$ cat src/rtl/uart_rx_cfg.sv
// uart_rx_cfg - parametrised UART receiver.
//
// Receives frames made of a start bit, DATA_BITS data bits (LSB first), an
// optional parity bit and STOP_BITS stop bits. The bit timer restarts on
// every start edge. Each bit is the majority of three samples taken around
// mid-bit. Finished frames go to a valid/ready output register.
//
// Ports:
//   clk          system clock, rising edge
//   rst          synchronous reset, active high
//   rx_pin       asynchronous serial input, idle high
//   rx_data      received data, valid while rx_valid=1
//   rx_valid     a frame is held in the output register
//   rx_ready     consumer accepts when rx_valid & rx_ready
//   parity_err   parity mismatch for the frame in rx_data
//   frame_err    a stop bit was sampled low for the frame in rx_data
//   overrun_err  one-cycle pulse: a completed frame was dropped
//   busy         receiver is inside a frame
module uart_rx_cfg #(
    parameter int CLKS_PER_BIT = 16,
    parameter int DATA_BITS    = 8,
    parameter int PARITY_MODE  = 1,
    parameter int STOP_BITS    = 1
) (
    input  logic                 clk,
    input  logic                 rst,
    input  logic                 rx_pin,
    output logic [DATA_BITS-1:0] rx_data,
    output logic                 rx_valid,
    input  logic                 rx_ready,
    output logic                 parity_err,
    output logic                 frame_err,
    output logic                 overrun_err,
    output logic                 busy
);

    localparam int            CW        = $clog2(CLKS_PER_BIT);
    localparam logic [CW-1:0] MID       = CW'(CLKS_PER_BIT / 2);
    localparam logic [CW-1:0] MID_M1    = CW'(CLKS_PER_BIT / 2 - 1);
    localparam logic [CW-1:0] MID_P1    = CW'(CLKS_PER_BIT / 2 + 1);
    localparam logic [CW-1:0] LAST      = CW'(CLKS_PER_BIT - 1);
    localparam logic [3:0]    LAST_DATA = 4'(DATA_BITS - 1);
    localparam logic [3:0]    LAST_STOP = 4'(STOP_BITS - 1);

    typedef enum logic [2:0] {
        IDLE,
        START,
        DATA,
        PARITY,
        STOP
    } state_t;

    state_t               state;
    state_t               state_next;
    logic                 sync1;
    logic                 rxs;
    logic                 armed;
    logic [CW-1:0]        cnt;
    logic [3:0]           bit_idx;
    logic                 v0;
    logic                 v1;
    logic [DATA_BITS-1:0] shreg;
    logic                 par_err_int;
    logic                 frame_err_int;

    logic                 sample_pt;
    logic                 wrap;
    logic                 voted;
    logic                 start_edge;
    logic                 frame_done;
    logic                 frame_err_final;
    logic                 parity_exp;

    always_comb begin
        sample_pt       = (cnt == MID_P1);
        wrap            = (cnt == LAST);
        voted           = (v0 & v1) | (v0 & rxs) | (v1 & rxs);
        // armed is only set after rxs was seen high in IDLE, so a line held
        // low after a frame or break cannot retrigger.
        start_edge      = (state == IDLE) && armed && !rxs;
        frame_done      = (state == STOP) && sample_pt && (bit_idx == LAST_STOP);
        frame_err_final = frame_err_int | ~voted;
        parity_exp      = ^shreg;
        if (PARITY_MODE == 2) begin
            parity_exp = ~parity_exp;
        end
    end

    always_comb begin
        state_next = state;
        case (state)
            IDLE: begin
                if (start_edge) begin
                    state_next = START;
                end
            end
            START: begin
                if (sample_pt && voted) begin
                    state_next = IDLE;
                end else if (wrap) begin
                    state_next = DATA;
                end
            end
            DATA: begin
                if (wrap && (bit_idx == LAST_DATA)) begin
                    if (PARITY_MODE == 0) begin
                        state_next = STOP;
                    end else begin
                        state_next = PARITY;
                    end
                end
            end
            PARITY: begin
                if (wrap) begin
                    state_next = STOP;
                end
            end
            STOP: begin
                // Leave at the final stop bit's resolution point so a start
                // edge in the remaining half bit is still caught.
                if (frame_done) begin
                    state_next = IDLE;
                end
            end
            default: state_next = IDLE;
        endcase
    end

    always_comb begin
        busy = (state != IDLE);
    end

    always_ff @(posedge clk) begin
        if (rst) begin
            state         <= IDLE;
            sync1         <= 1'b1;
            rxs           <= 1'b1;
            armed         <= 1'b0;
            cnt           <= '0;
            bit_idx       <= '0;
            v0            <= 1'b0;
            v1            <= 1'b0;
            shreg         <= '0;
            par_err_int   <= 1'b0;
            frame_err_int <= 1'b0;
            rx_data       <= '0;
            rx_valid      <= 1'b0;
            parity_err    <= 1'b0;
            frame_err     <= 1'b0;
            overrun_err   <= 1'b0;
        end else begin
            sync1 <= rx_pin;
            rxs   <= sync1;
            state <= state_next;
            armed <= (state == IDLE) && rxs;

            if (state == IDLE) begin
                cnt <= '0;
            end else if (wrap) begin
                cnt <= '0;
            end else begin
                cnt <= cnt + 1'b1;
            end

            if (cnt == MID_M1) begin
                v0 <= rxs;
            end
            if (cnt == MID) begin
                v1 <= rxs;
            end

            if (state_next != state) begin
                bit_idx <= '0;
            end else if (wrap && ((state == DATA) || (state == STOP))) begin
                bit_idx <= bit_idx + 4'd1;
            end

            if ((state == DATA) && sample_pt) begin
                shreg <= {voted, shreg[DATA_BITS-1:1]};
            end

            if (start_edge) begin
                par_err_int   <= 1'b0;
                frame_err_int <= 1'b0;
            end
            if ((state == PARITY) && sample_pt) begin
                par_err_int <= (voted != parity_exp);
            end
            if ((state == STOP) && sample_pt && !voted) begin
                frame_err_int <= 1'b1;
            end

            overrun_err <= 1'b0;
            if (frame_done) begin
                if (!rx_valid || rx_ready) begin
                    rx_data    <= shreg;
                    parity_err <= par_err_int;
                    frame_err  <= frame_err_final;
                    rx_valid   <= 1'b1;
                end else begin
                    overrun_err <= 1'b1;
                end
            end else if (rx_valid && rx_ready) begin
                rx_valid <= 1'b0;
            end
        end
    end

endmodule

$ cat config.mk
export PLATFORM = asap7
export DESIGN_NAME = uart_rx_cfg
export DESIGN_NICKNAME = d
export VERILOG_FILES = /design/src/rtl/uart_rx_cfg.sv
export SDC_FILE = /design/constraint.sdc
export NUM_CORES = 1
export LEC_CHECK = 0
export ABC_CLOCK_PERIOD_IN_PS = 190
export BUFFER_PORTS_ARGS = -buffer_cell BUFx4_ASAP7_75t_R
export CAP_MARGIN = 20
export CORE_ASPECT_RATIO = 1.75
export CORE_MARGIN = 1
export CORE_UTILIZATION = 35
export CORNER = BC
export CTS_BUF_LIST = BUFx4_ASAP7_75t_R BUFx8_ASAP7_75t_R
export CTS_CLUSTER_SIZE = 20
export DETAILED_ROUTE_END_ITERATION = 10
export GPL_ROUTABILITY_DRIVEN = 1
export PLACE_DENSITY_LB_ADDON = 0.1
export SYNTH_ARGS = -nofsm -noshare
export SYNTH_HDL_FRONTEND = slang
export SYNTH_SLANG_ARGS = --single-unit
export TNS_END_PERCENT = 1
$ cat constraint.sdc
# times in ps, capacitances in fF
create_clock -name clk -period 190 [get_ports clk]
set_input_delay 28.5 -clock clk [delete_from_list [all_inputs] [get_ports clk]]
set_output_delay 28.5 -clock clk [all_outputs]
set_load 1 [all_outputs]
* Word level (Yosys, flattened, before mapping) *
Index checks and enable logic that the tools add are counted.

storage, ports and cells
  register bits = 38
  output and inout bits = 13
  logic and storage cells = 81

cells by class
  add/subtract/negate cells = 2
  equal/unequal tests = 12
  multiplexer cells = 14
  bitwise logic cells = 8
  reduce and logical (&&, ||, !) cells = 29

operators by type and width
  operator                                             count
  two-way mux 3 bit                                    6
  case mux 3 bit (5 select lines)                      1
  equality test 4 bit, second input constant           3
  logical AND 1 bit                                    12
  adder 4 x 1 -> 4 bit, second input constant          2
  equality test 4 x 3 -> 1 bit, second input constant  2
  parity 8 bit                                         1
  two-way mux 1 bit                                    7
  equality test 3 x 2 -> 1 bit, second input constant  2
  nonzero test 2 bit                                   3
  zero test 4 bit                                      1
  AND reduction 2 bit                                  2
  OR reduction 2 bit                                   2
  AND 1 bit                                            3
  equality test 3 x 1 -> 1 bit, second input constant  1
  equality test 3 bit, second input constant           1
  zero test 1 bit                                      3
  zero test 3 bit                                      1
  != test 3 bit                                        1
  OR 1 bit                                             3
  nonzero test 3 bit                                   1
  OR reduction 3 bit                                   1
  logical OR 1 bit                                     2
  != test 2 x 1 -> 1 bit, second input constant        1
  other kinds (2)                                      3

* Depth between registers and ports, before layout *
Gate-level depths: netlist of the first run.

  depth in word-level cells = 8
  gate-level depth with buffers = 7
  depth with buffers taken out = 5

* Worst setup path before layout of the first run *
Ideal clock, no wire load.

  path kind = register to register
  from = reg cnt[3]
  to = reg bit_idx[0]
  setup time = 15.3 ps
  arrival = 171.5 ps
  slack = 3.2 ps
  stages on the path, launching flop included = 7
  period minus slack after synthesis = 186.8 ps
  cells stage by stage = DFFHQNx1 -> OR4x1 -> BUFx6f -> AND4x1 -> AOI211x1 -> OR4x2 -> NOR2x2

on the way
  word-level cells in the longest chain between the ends = 7

RTL lines
  element                          line  source
  from (decl)                      58    logic [CW-1:0] cnt;
  from (signal assigned)           162   cnt <= cnt + 1'b1;
  equality test 4 bit              75    sample_pt = (cnt == MID_P1);
  logical AND 1 bit (2 in a row)   81    frame_done = (state == STOP) && sample_pt && (bit_idx == LAST_STOP);
  two-way mux 3 bit                121   if (frame_done) begin
  case mux 3 bit (5 select lines)  91    case (state)
  != test 3 bit                    172   if (state_next != state) begin
  OR reduction 2 bit (no line)     --
  to (signal assigned)             175   bit_idx <= bit_idx + 4'd1;
  to (decl)                        59    logic [3:0] bit_idx;

Several ways; a longest one is shown, not always the timed one.
A chain may end at the register's enable or synchronous reset.

* Worst setup path after layout of the first run *
  from = reg cnt[2]
  to = reg bit_idx[3]

Same word-level chain as after synthesis.

==> results.ini, run 1 <==
[yosys]
synth_flop_cell=DFFHQNx1
netlist_area_sq_um=27.2
ys_types=31
synth_area_per_cell_sq_um=0.130
syn_inst=209
synth.net_count=213
async_reset_ff_share_pct=0
yosysSeqAreaShare_pct=40.8
synthTopCellsByArea=DFFHQNx1, OA211x2, NAND2x1, XNOR2x2, INVx1
synth_warnings=1
synth_top_area_share_pct=40.8
synth_top_area_cell=DFFHQNx1
synth-seq-cells=38

[die]
die_w_microns=8.66
dieHeight_microns=13.7
rows=42
ios=17
start_util_pct=36.4
die_area_sq_um=118
core_sq_um=74.7

[placed_design]
port_buffers=16
place_hpwl_microns=383
finalWeightedCongestion=0.517

[sta]
final.period_utilization_pct=97.3
tightest_slew_ps=76.8
hold_viol=0
timing_max_transition_violations_final=0
relSlewSlack_pct=76.0
fin_crit_ps=185
fmax_mhz=5410
fin_tns_setup_ps=0
rsz0062_at_grt=false
fin_skew_ps=2.09
setup_viol=0

[grt]
grt_pass1_wl_microns=796
m3_usage_pct=13.2
grt_max_degree=18
grt_use_m4_pct=1.72
grt_pass1_vias=1734
grt-busiest-layer=M3
m2_usage_pct=9.32
grt_usage_pct=5.52
grt_overflow=0

[critical_path]
cp_max_fo=5
critPathCaptureType=register
cp_slowest_cell=DFFHQNx1
critPathRequiredTime_ps=224
crit_arrival_ps=219
path_class=reg -> reg
crit_family=simple AND/OR/NAND/NOR gates
path_buf_inv=0
path_cells=OR4x1 > AND4x1 > AOI211x1 > OR4x2 > NOR2x2
max_stage_delay_ps=48
startpoint_type=register

[drt]
via_per_inst=5.38
drtAntennaViolNets=0
wl_per_cell_microns=1.48
drtIter0Drc=24
firstDrtPassIters=2
drt_wl_total_microns=493
vias=1792
drc_errors=0

[layout]
ff_latch_area_sq_um=11.1
drive_gt1_share_pct=42.6
multiInputGateArea_sq_um=13.4
num_antenna_cells=0
fillers=419
utilization_pct=44.8
syn_to_final_growth_pct=23.1
nets=252

[power_and_ir_drop]
p_per_area_nw_per_um2=15800
vdd_ir_drop_max_mv=5.59
p_leak_uw=0.0232

[clock_tree]
cts_sinks=38
path_clk_slew_ps=17
insertion_delay_ps=42
cts_root_buf=BUFx4
htreeDepth=2
cts_made_buffers=5
cts_tree=done
clock_tree.buffer_depth=2

[hold_path]
hp-class=in -> reg

[status]
status=finished, final reports clean

[flow_run]
max-cap-violations=0

==> sequential cells by signal, indices dropped and copies added (netlist names), 3 cells and up <==
name     count
state        3
bit_idx      4
shreg        8
rx_data      8
cnt          4
==> cells by family (layout without fill, tap and decap cells) <==
group	after synthesis	count (layout)	share of synthesized area [%]
simple gates	78	78	27.0
buf+inv	46	86	9.82
flops	38	38	40.8
compound gates	33	33	14.2
xor+xnor	13	13	7.73
fa+ha+maj	1	1	0.483
==> power breakdown <==
| group | internal (uW) | total [uW] | switching, uW |
|---|---|---|---|
| combinational | 9.33 | 21.1 | 11.7 |
| clock | 101 | 204 | 103 |
| sequential | 302 | 303 | 1.21 |
==> path summary, 6_finish.rpt <==
check                             from         end  slack (ps)  depth (start not counted)
worst max-delay path            cnt[2]  bit_idx[3]           5                          5
worst min-delay path            rx_pin       sync1           4                          2
worst min register to register   sync1         rxs          31                          1
worst max register to register  cnt[2]  bit_idx[3]           5                          5
==> synthesized netlist by cell type (2+ instances only) <==
cell / n
AO21x1: 4
BUFx3: 2
BUFx6f: 3
AND2x2: 2
XNOR2x2: 10
NOR2x2: 4
AOI211x1: 2
OA211x2: 19
BUFx4f: 2
AND3x2: 2
XOR2x2: 2
INVx2: 2
OR2x2: 5
AND4x1: 5
OR5x1: 2
DFFHQNx1: 38
OAI21x1: 2
NAND2x1: 23
OA21x2: 4
AND3x1: 10
NOR2x1: 8
BUFx2: 3
OR3x1: 10
OR4x1: 5
INVx1: 34
==> per-layer routing <==
layer,wire (microns),part of all wire [%],vias up
M1,-,-,766
M7,0,0,-
M4,16,3.2,18
M5,15,3.0,2
M3,289,59,46
M2,171,35,960
M6,0,0,0
==> metrics by stage <==
step	cell area [sq um]	total power (uW)	worst slack, ps	std cells	hold WS [ps]
after floorplan	27.2	330	3.19	209	30.4
after global placement	32.7	336	4.40	326	30.7
after global routing	33.4	542	1.74	333	2.80
after detailed placement	32.7	336	4.73	326	30.8
final	33.4	528	5.11	333	4.45
after CTS	33.5	532	1.30	334	3.77
==> placed cells by master, fill, tap and decap left out <==
cell type	synthesis	layout
DFFHQNx1	38	38
INVx1	34	34
BUFx3	2	24
NAND2x1	23	23
BUFx4	0	22
OA211x2	19	19
AND3x1	10	10
XNOR2x2	10	10
OR3x1	10	9
NOR2x1	8	8
OR4x1	5	5
OR2x2	5	5
AND4x1	5	5
AO21x1	4	4
NOR2x2	4	4
OA21x2	4	4
INVx2	2	3
AND3x2	2	2
OR3x2	1	2
OR5x1	2	2
AOI211x1	2	2
OAI21x1	2	2
XOR2x2	2	2
AND2x2	2	2
BUFx6f	3	2
MAJx2	1	1
AO33x2	1	1
OR4x2	1	1
XNOR2x1	1	1
OA22x2	1	1
BUFx8	0	1
==> layout make-up <==
| class | count | share of cell area [%] |
|---|---|---|
| sequential | 38 | 33.1 |
| inverter | 36 | 4.80 |
| clock inverter | 1 | 0.174 |
| timing repair buffer | 42 | 12.0 |
| tap | 84 | 7.33 |
| clock buffer | 7 | 2.35 |
| multi-input combinational | 125 | 40.2 |
==> what timing repair did <==
item                                    4_1_cts  5_1_grt
hold buffers                                  0        0
endpoints found under the hold margin         0        0
endpoints found under the setup margin        1        2
setup buffers                                 1        0
gates resized for setup                       0        1
pin swaps                                     0        2
(Power assumes the default switching activity.)
==> run 2: changes to the inputs <==
REMOVE_ABC_BUFFERS = 1   (was not set)
==> results.ini, run 2 (same netlist as run 1, synthesis figures left out) <==
[layout]
drive_gt1_share_pct=44.3
final_cell_mix=DFFHQNx1, INVx1, BUFx3, NAND2x1, BUFx4
fillers=432
nets=257
reg_top3=rx_data (8), shreg (8)
utilization_pct=45.1
multiInputGateArea_sq_um=13.4
syn_to_final_growth_pct=24.1
final_common_cell=DFFHQNx1
num_antenna_cells=0
ff_latch_area_sq_um=11.1

[clock_tree]
cts_made_buffers=5
cts_tree=done
htreeDepth=2
cts_sinks=38
clock_tree.buffer_depth=2
insertion_delay_ps=42
cts_root_buf=BUFx4
path_clk_slew_ps=16

[critical_path]
path_cells=BUFx3 > OR4x1 > AND4x1 > AOI211x1 > OR4x2 > NOR2x2
cp_max_fo=5
crit_family=simple AND/OR/NAND/NOR gates
cp_slowest_cell=OR4x2
startpoint_type=register
crit_arrival_ps=219
path_buf_inv=1
path_class=reg -> reg
critPathRequiredTime_ps=224
max_stage_delay_ps=44
critPathCaptureType=register

[power_and_ir_drop]
combPwrFrac_pct=4.4
sw_frac_of_total_pct=21.8
seqPwrFrac_pct=59.2
p_per_area_nw_per_um2=15200
p_int_uw=401
p_leak_uw=0.0238
power.share.clock_pct=36.4
switching_power_uw=112
vdd_ir_drop_max_mv=3.79

[drt]
highest_layer=M5
wl_per_cell_microns=1.46
route.m3.wl_microns=294
wl_m4_microns=14
drc_errors=0
via_per_inst=5.39
drtIter0Drc=41
drt_wl_total_microns=493
vias=1816
firstDrtPassIters=3
drtAntennaViolNets=0
routedLengthm2_microns=170

[die]
dieHeight_microns=13.7
start_util_pct=36.4
die_area_sq_um=118
die_w_microns=8.66
core_sq_um=74.7
rows=42
ios=17

[grt]
grt_usage_pct=5.49
grt_pass1_wl_microns=789
grt_pass1_vias=1800
grt_overflow=0
grt_max_degree=21

[sta]
fin_crit_ps=185
fin_skew_ps=2.30
hold_slack_ps=5.01
final.period_utilization_pct=97.1
tightest_slew_ps=48.6
relSlewSlack_pct=84.8
timing_max_transition_violations_final=0
fin_ws_ps=5.49
rsz0062_at_grt=false
hold_viol=0
setup_viol=0
fmax_mhz=5420

[placed_design]
place_hpwl_microns=389
pre_cts_slack_ps=0.776
finalWeightedCongestion=0.498
port_buffers=16

[hold_path]
hp-class=in -> reg

[flow_run]
max-cap-violations=0

[status]
status=finished, final reports clean

==> run 2: worst reg2reg max path: stages (launching register included) <==
cell and delay (ps):
DFFHQNx1 43, BUFx3 17, OR4x1 19, AND4x1 28, AOI211x1 16, OR4x2 44, NOR2x2 10
==> run 2: per-layer routing <==
layer / track usage, % / vias to the layer above
M7: 0 / -
M6: 0 / 0
M5: 2.19 / 0
M4: 1.62 / 17
M3: 13.6 / 47
M2: 8.82 / 977
M1: - / 775
==> run 2: final timing paths <==
| path | start | end | slack [ps] | cells after the start |
|---|---|---|---|---|
| worst max register to register | cnt[2] | bit_idx[3] | 5 | 6 |
| worst min-delay path | rx_pin | sync1 | 5 | 2 |
| worst min register to register | sync1 | rxs | 30 | 1 |
| worst max-delay path | cnt[2] | bit_idx[3] | 5 | 6 |
==> run 2: area by class of cell <==
| class | count | area share [%] |
|---|---|---|
| clock buffers | 7 | 2.12 |
| inverters | 36 | 4.76 |
| flip-flops and latches | 38 | 33.0 |
| multi-input cells | 125 | 39.8 |
| well taps | 84 | 7.27 |
| repair buffers | 47 | 13.1 |
==> run 2: power by group through the flow <==
stage | Clock, uW | Combinational (uW) | Sequential (uW)
finish | 186 | 22.5 | 303
global route | 198 | 23.5 | 303
CTS | 190 | 22.2 | 304
detailed placement | 0 | 22.2 | 314
global placement | 0 | 22.2 | 314
floorplan | 0 | 12.3 | 315
==> run 2: stage by stage <==
| step | total power, uW | cells | setup TNS, ps | instance area [sq um] |
|---|---|---|---|---|
| finish | 512 | 337 | 0 | 33.7 |
| global route | 525 | 337 | 0 | 33.7 |
| CTS | 516 | 336 | 0 | 33.6 |
| detailed placement | 337 | 326 | 0 | 32.6 |
| global placement | 337 | 326 | 0 | 32.6 |
| floorplan | 327 | 199 | -217 | 26.1 |
==> run 2: what timing repair did <==
action,in CTS,in global routing
endpoints found under the setup margin,1,5
hold buffers,0,0
resized for setup,3,0
endpoints found under the hold margin,0,0
pin swaps,0,1
setup buffers,3,1
gates cloned,0,0
==> run 3: changes to the inputs <==
ABC_CLOCK_PERIOD_IN_PS = not set   (was 190)
CORE_UTILIZATION = 40   (was 35)
==> results.ini, run 3 (same netlist as run 1, synthesis figures left out) <==
[drt]
wl_m4_microns=21
drtIter0Drc=24
wl_per_cell_microns=1.52
route.m3.wl_microns=298
drt_wl_total_microns=494
routedLengthm2_microns=157
vias=1861
drc_errors=0
firstDrtPassIters=2
via_per_inst=5.74
drtAntennaViolNets=0

[hold_path]
min_to=sync1
min_from=rx_pin
hold_depth=2
hp-class=in -> reg

[layout]
utilization_pct=49.2
syn_to_final_growth_pct=20.4
reg_top3=rx_data (8), shreg (8)
drive_gt1_share_pct=41.8
final_common_cell=DFFHQNx1
final_cell_mix=DFFHQNx1, INVx1, NAND2x1, BUFx4, BUFx3
fillers=358
num_antenna_cells=0
nets=248

[critical_path]
path_class=reg -> reg
rr_endpoint=rx_data[5]
path_cells=INVx2 > OR4x1 > OR4x1 > BUFx6f > NAND2x1 > OA211x2
cpMostUsedCell=OR4x1
startpoint_type=register
ff2ff_path_depth=6
cp_max_fo=20
max_stage_delay_ps=48
crit_arrival_ps=220
critPathRequiredTime_ps=225
cp_slowest_cell=DFFHQNx1
critPathCaptureType=register
timing.rr.start=cnt[2]
ff2ff_setup_slack_ps=5

[sta]
rsz0062_at_grt=false
setup_viol=0
fin_skew_ps=3.04
tightest_slew_ps=42.0
fmax_mhz=5400
timing_max_transition_violations_final=0
hold_viol=0
hold_slack_ps=4.08
final.period_utilization_pct=97.5
fin_crit_ps=185
relSlewSlack_pct=86.9

[power_and_ir_drop]
p_per_area_nw_per_um2=15000
switching_power_uw=113
seqPwrFrac_pct=61.8
sw_frac_of_total_pct=23.0
power.share.clock_pct=33.9
vdd_ir_drop_max_mv=3.13
p_int_uw=378
p_leak_uw=0.0224
combPwrFrac_pct=4.2

[status]
status=finished, final reports clean

[clock_tree]
cts_tree=done
cts_hold_buf=0
insertion_delay_ps=42
clock_tree.buffer_depth=2
cts_made_buffers=5
post-cts-setup-buffers=0
cts_root_buf=BUFx4
path_clk_slew_ps=18
cts.repair.resized=0
htreeDepth=2
cts_sinks=38

[die]
die_area_sq_um=106
ios=17
start_util_pct=40.9
core_sq_um=66.5
rows=40
die_w_microns=8.23
dieHeight_microns=12.9

[placed_design]
port_buffers=16
finalWeightedCongestion=0.507
place_hpwl_microns=397

[flow_run]
max-cap-violations=0

[grt]
grt_max_degree=21
grt_pass1_wl_microns=841
grt_overflow=0
grt_usage_pct=6.36
grt_pass1_vias=1828

-- run 3: changes by cell type in the layout (fill, tap and decap cells not counted), sizes merged --
cell  change
BUF      -11
INV       +2
-- run 3: power groups by stage --
| stage | clock, uW | sequential [uW] | combinational (uW) |
|---|---|---|---|
| 6_report | 167 | 304 | 20.8 |
| 5_1_grt | 179 | 303 | 21.8 |
| 4_1_cts | 170 | 304 | 21.0 |
| 3_5_place_dp | 0 | 315 | 20.9 |
| 3_3_place_gp | 0 | 315 | 20.7 |
| 2_1_floorplan | 0 | 315 | 12.3 |
-- run 3: per-layer routing --
metal,vias up,global-route usage (%),share of wire [%]
M7,-,0,0
M6,0,0,0
M5,0,2.61,3.4
M4,21,1.84,4.3
M3,83,15.5,60
M2,1000,10.6,32
M1,757,-,-
-- run 3: area by class of cell --
| type | count | area [sq um] | share of cell area, % |
|---|---|---|---|
| Clock buffer | 5 | 0.510 | 1.56 |
| Inverter | 36 | 1.60 | 4.90 |
| Multi-Input combinational cell | 125 | 13.4 | 41.0 |
| Timing Repair Buffer | 38 | 3.62 | 11.1 |
| Sequential cell | 38 | 11.1 | 34.0 |
| Clock inverter | 2 | 0.117 | 0.357 |
| Tap cell | 80 | 2.33 | 7.13 |
-- run 3: worst max-delay path by stage --
| stage | start | endpoint |
|---|---|---|
| detailed placement | state[2] | bit_idx[2] |
| global route | cnt[2] | rx_data[5] |
| floorplan | cnt[1] | frame_err |
| finish | cnt[2] | rx_data[5] |
| CTS | state[2] | busy |
| global placement | state[2] | bit_idx[0] |
-- run 3: worst max-delay path, delay by kind of cell, from the launching register on --
kind | cells | cell delay (ps)
AO/OA/AOI/OAI | 1 | 20
AND/OR/NAND/NOR | 3 | 78
buffers and inverters | 2 | 28
flip-flops | 1 | 48
-- run 3: stage by stage --
| step | instance area, sq um | instances | worst slack (ps) | total power [uW] | setup TNS [ps] |
|---|---|---|---|---|---|
| after CTS | 32.7 | 324 | 1.95 | 495 | 0 |
| final | 32.7 | 324 | 4.78 | 491 | 0 |
| after floorplan | 26.1 | 199 | -22.7 | 327 | -217 |
| after global placement | 32.0 | 317 | 4.33 | 335 | 0 |
| after detailed placement | 32.0 | 317 | 1.32 | 336 | 0 |
| after global routing | 32.7 | 324 | 0.119 | 504 | 0 |
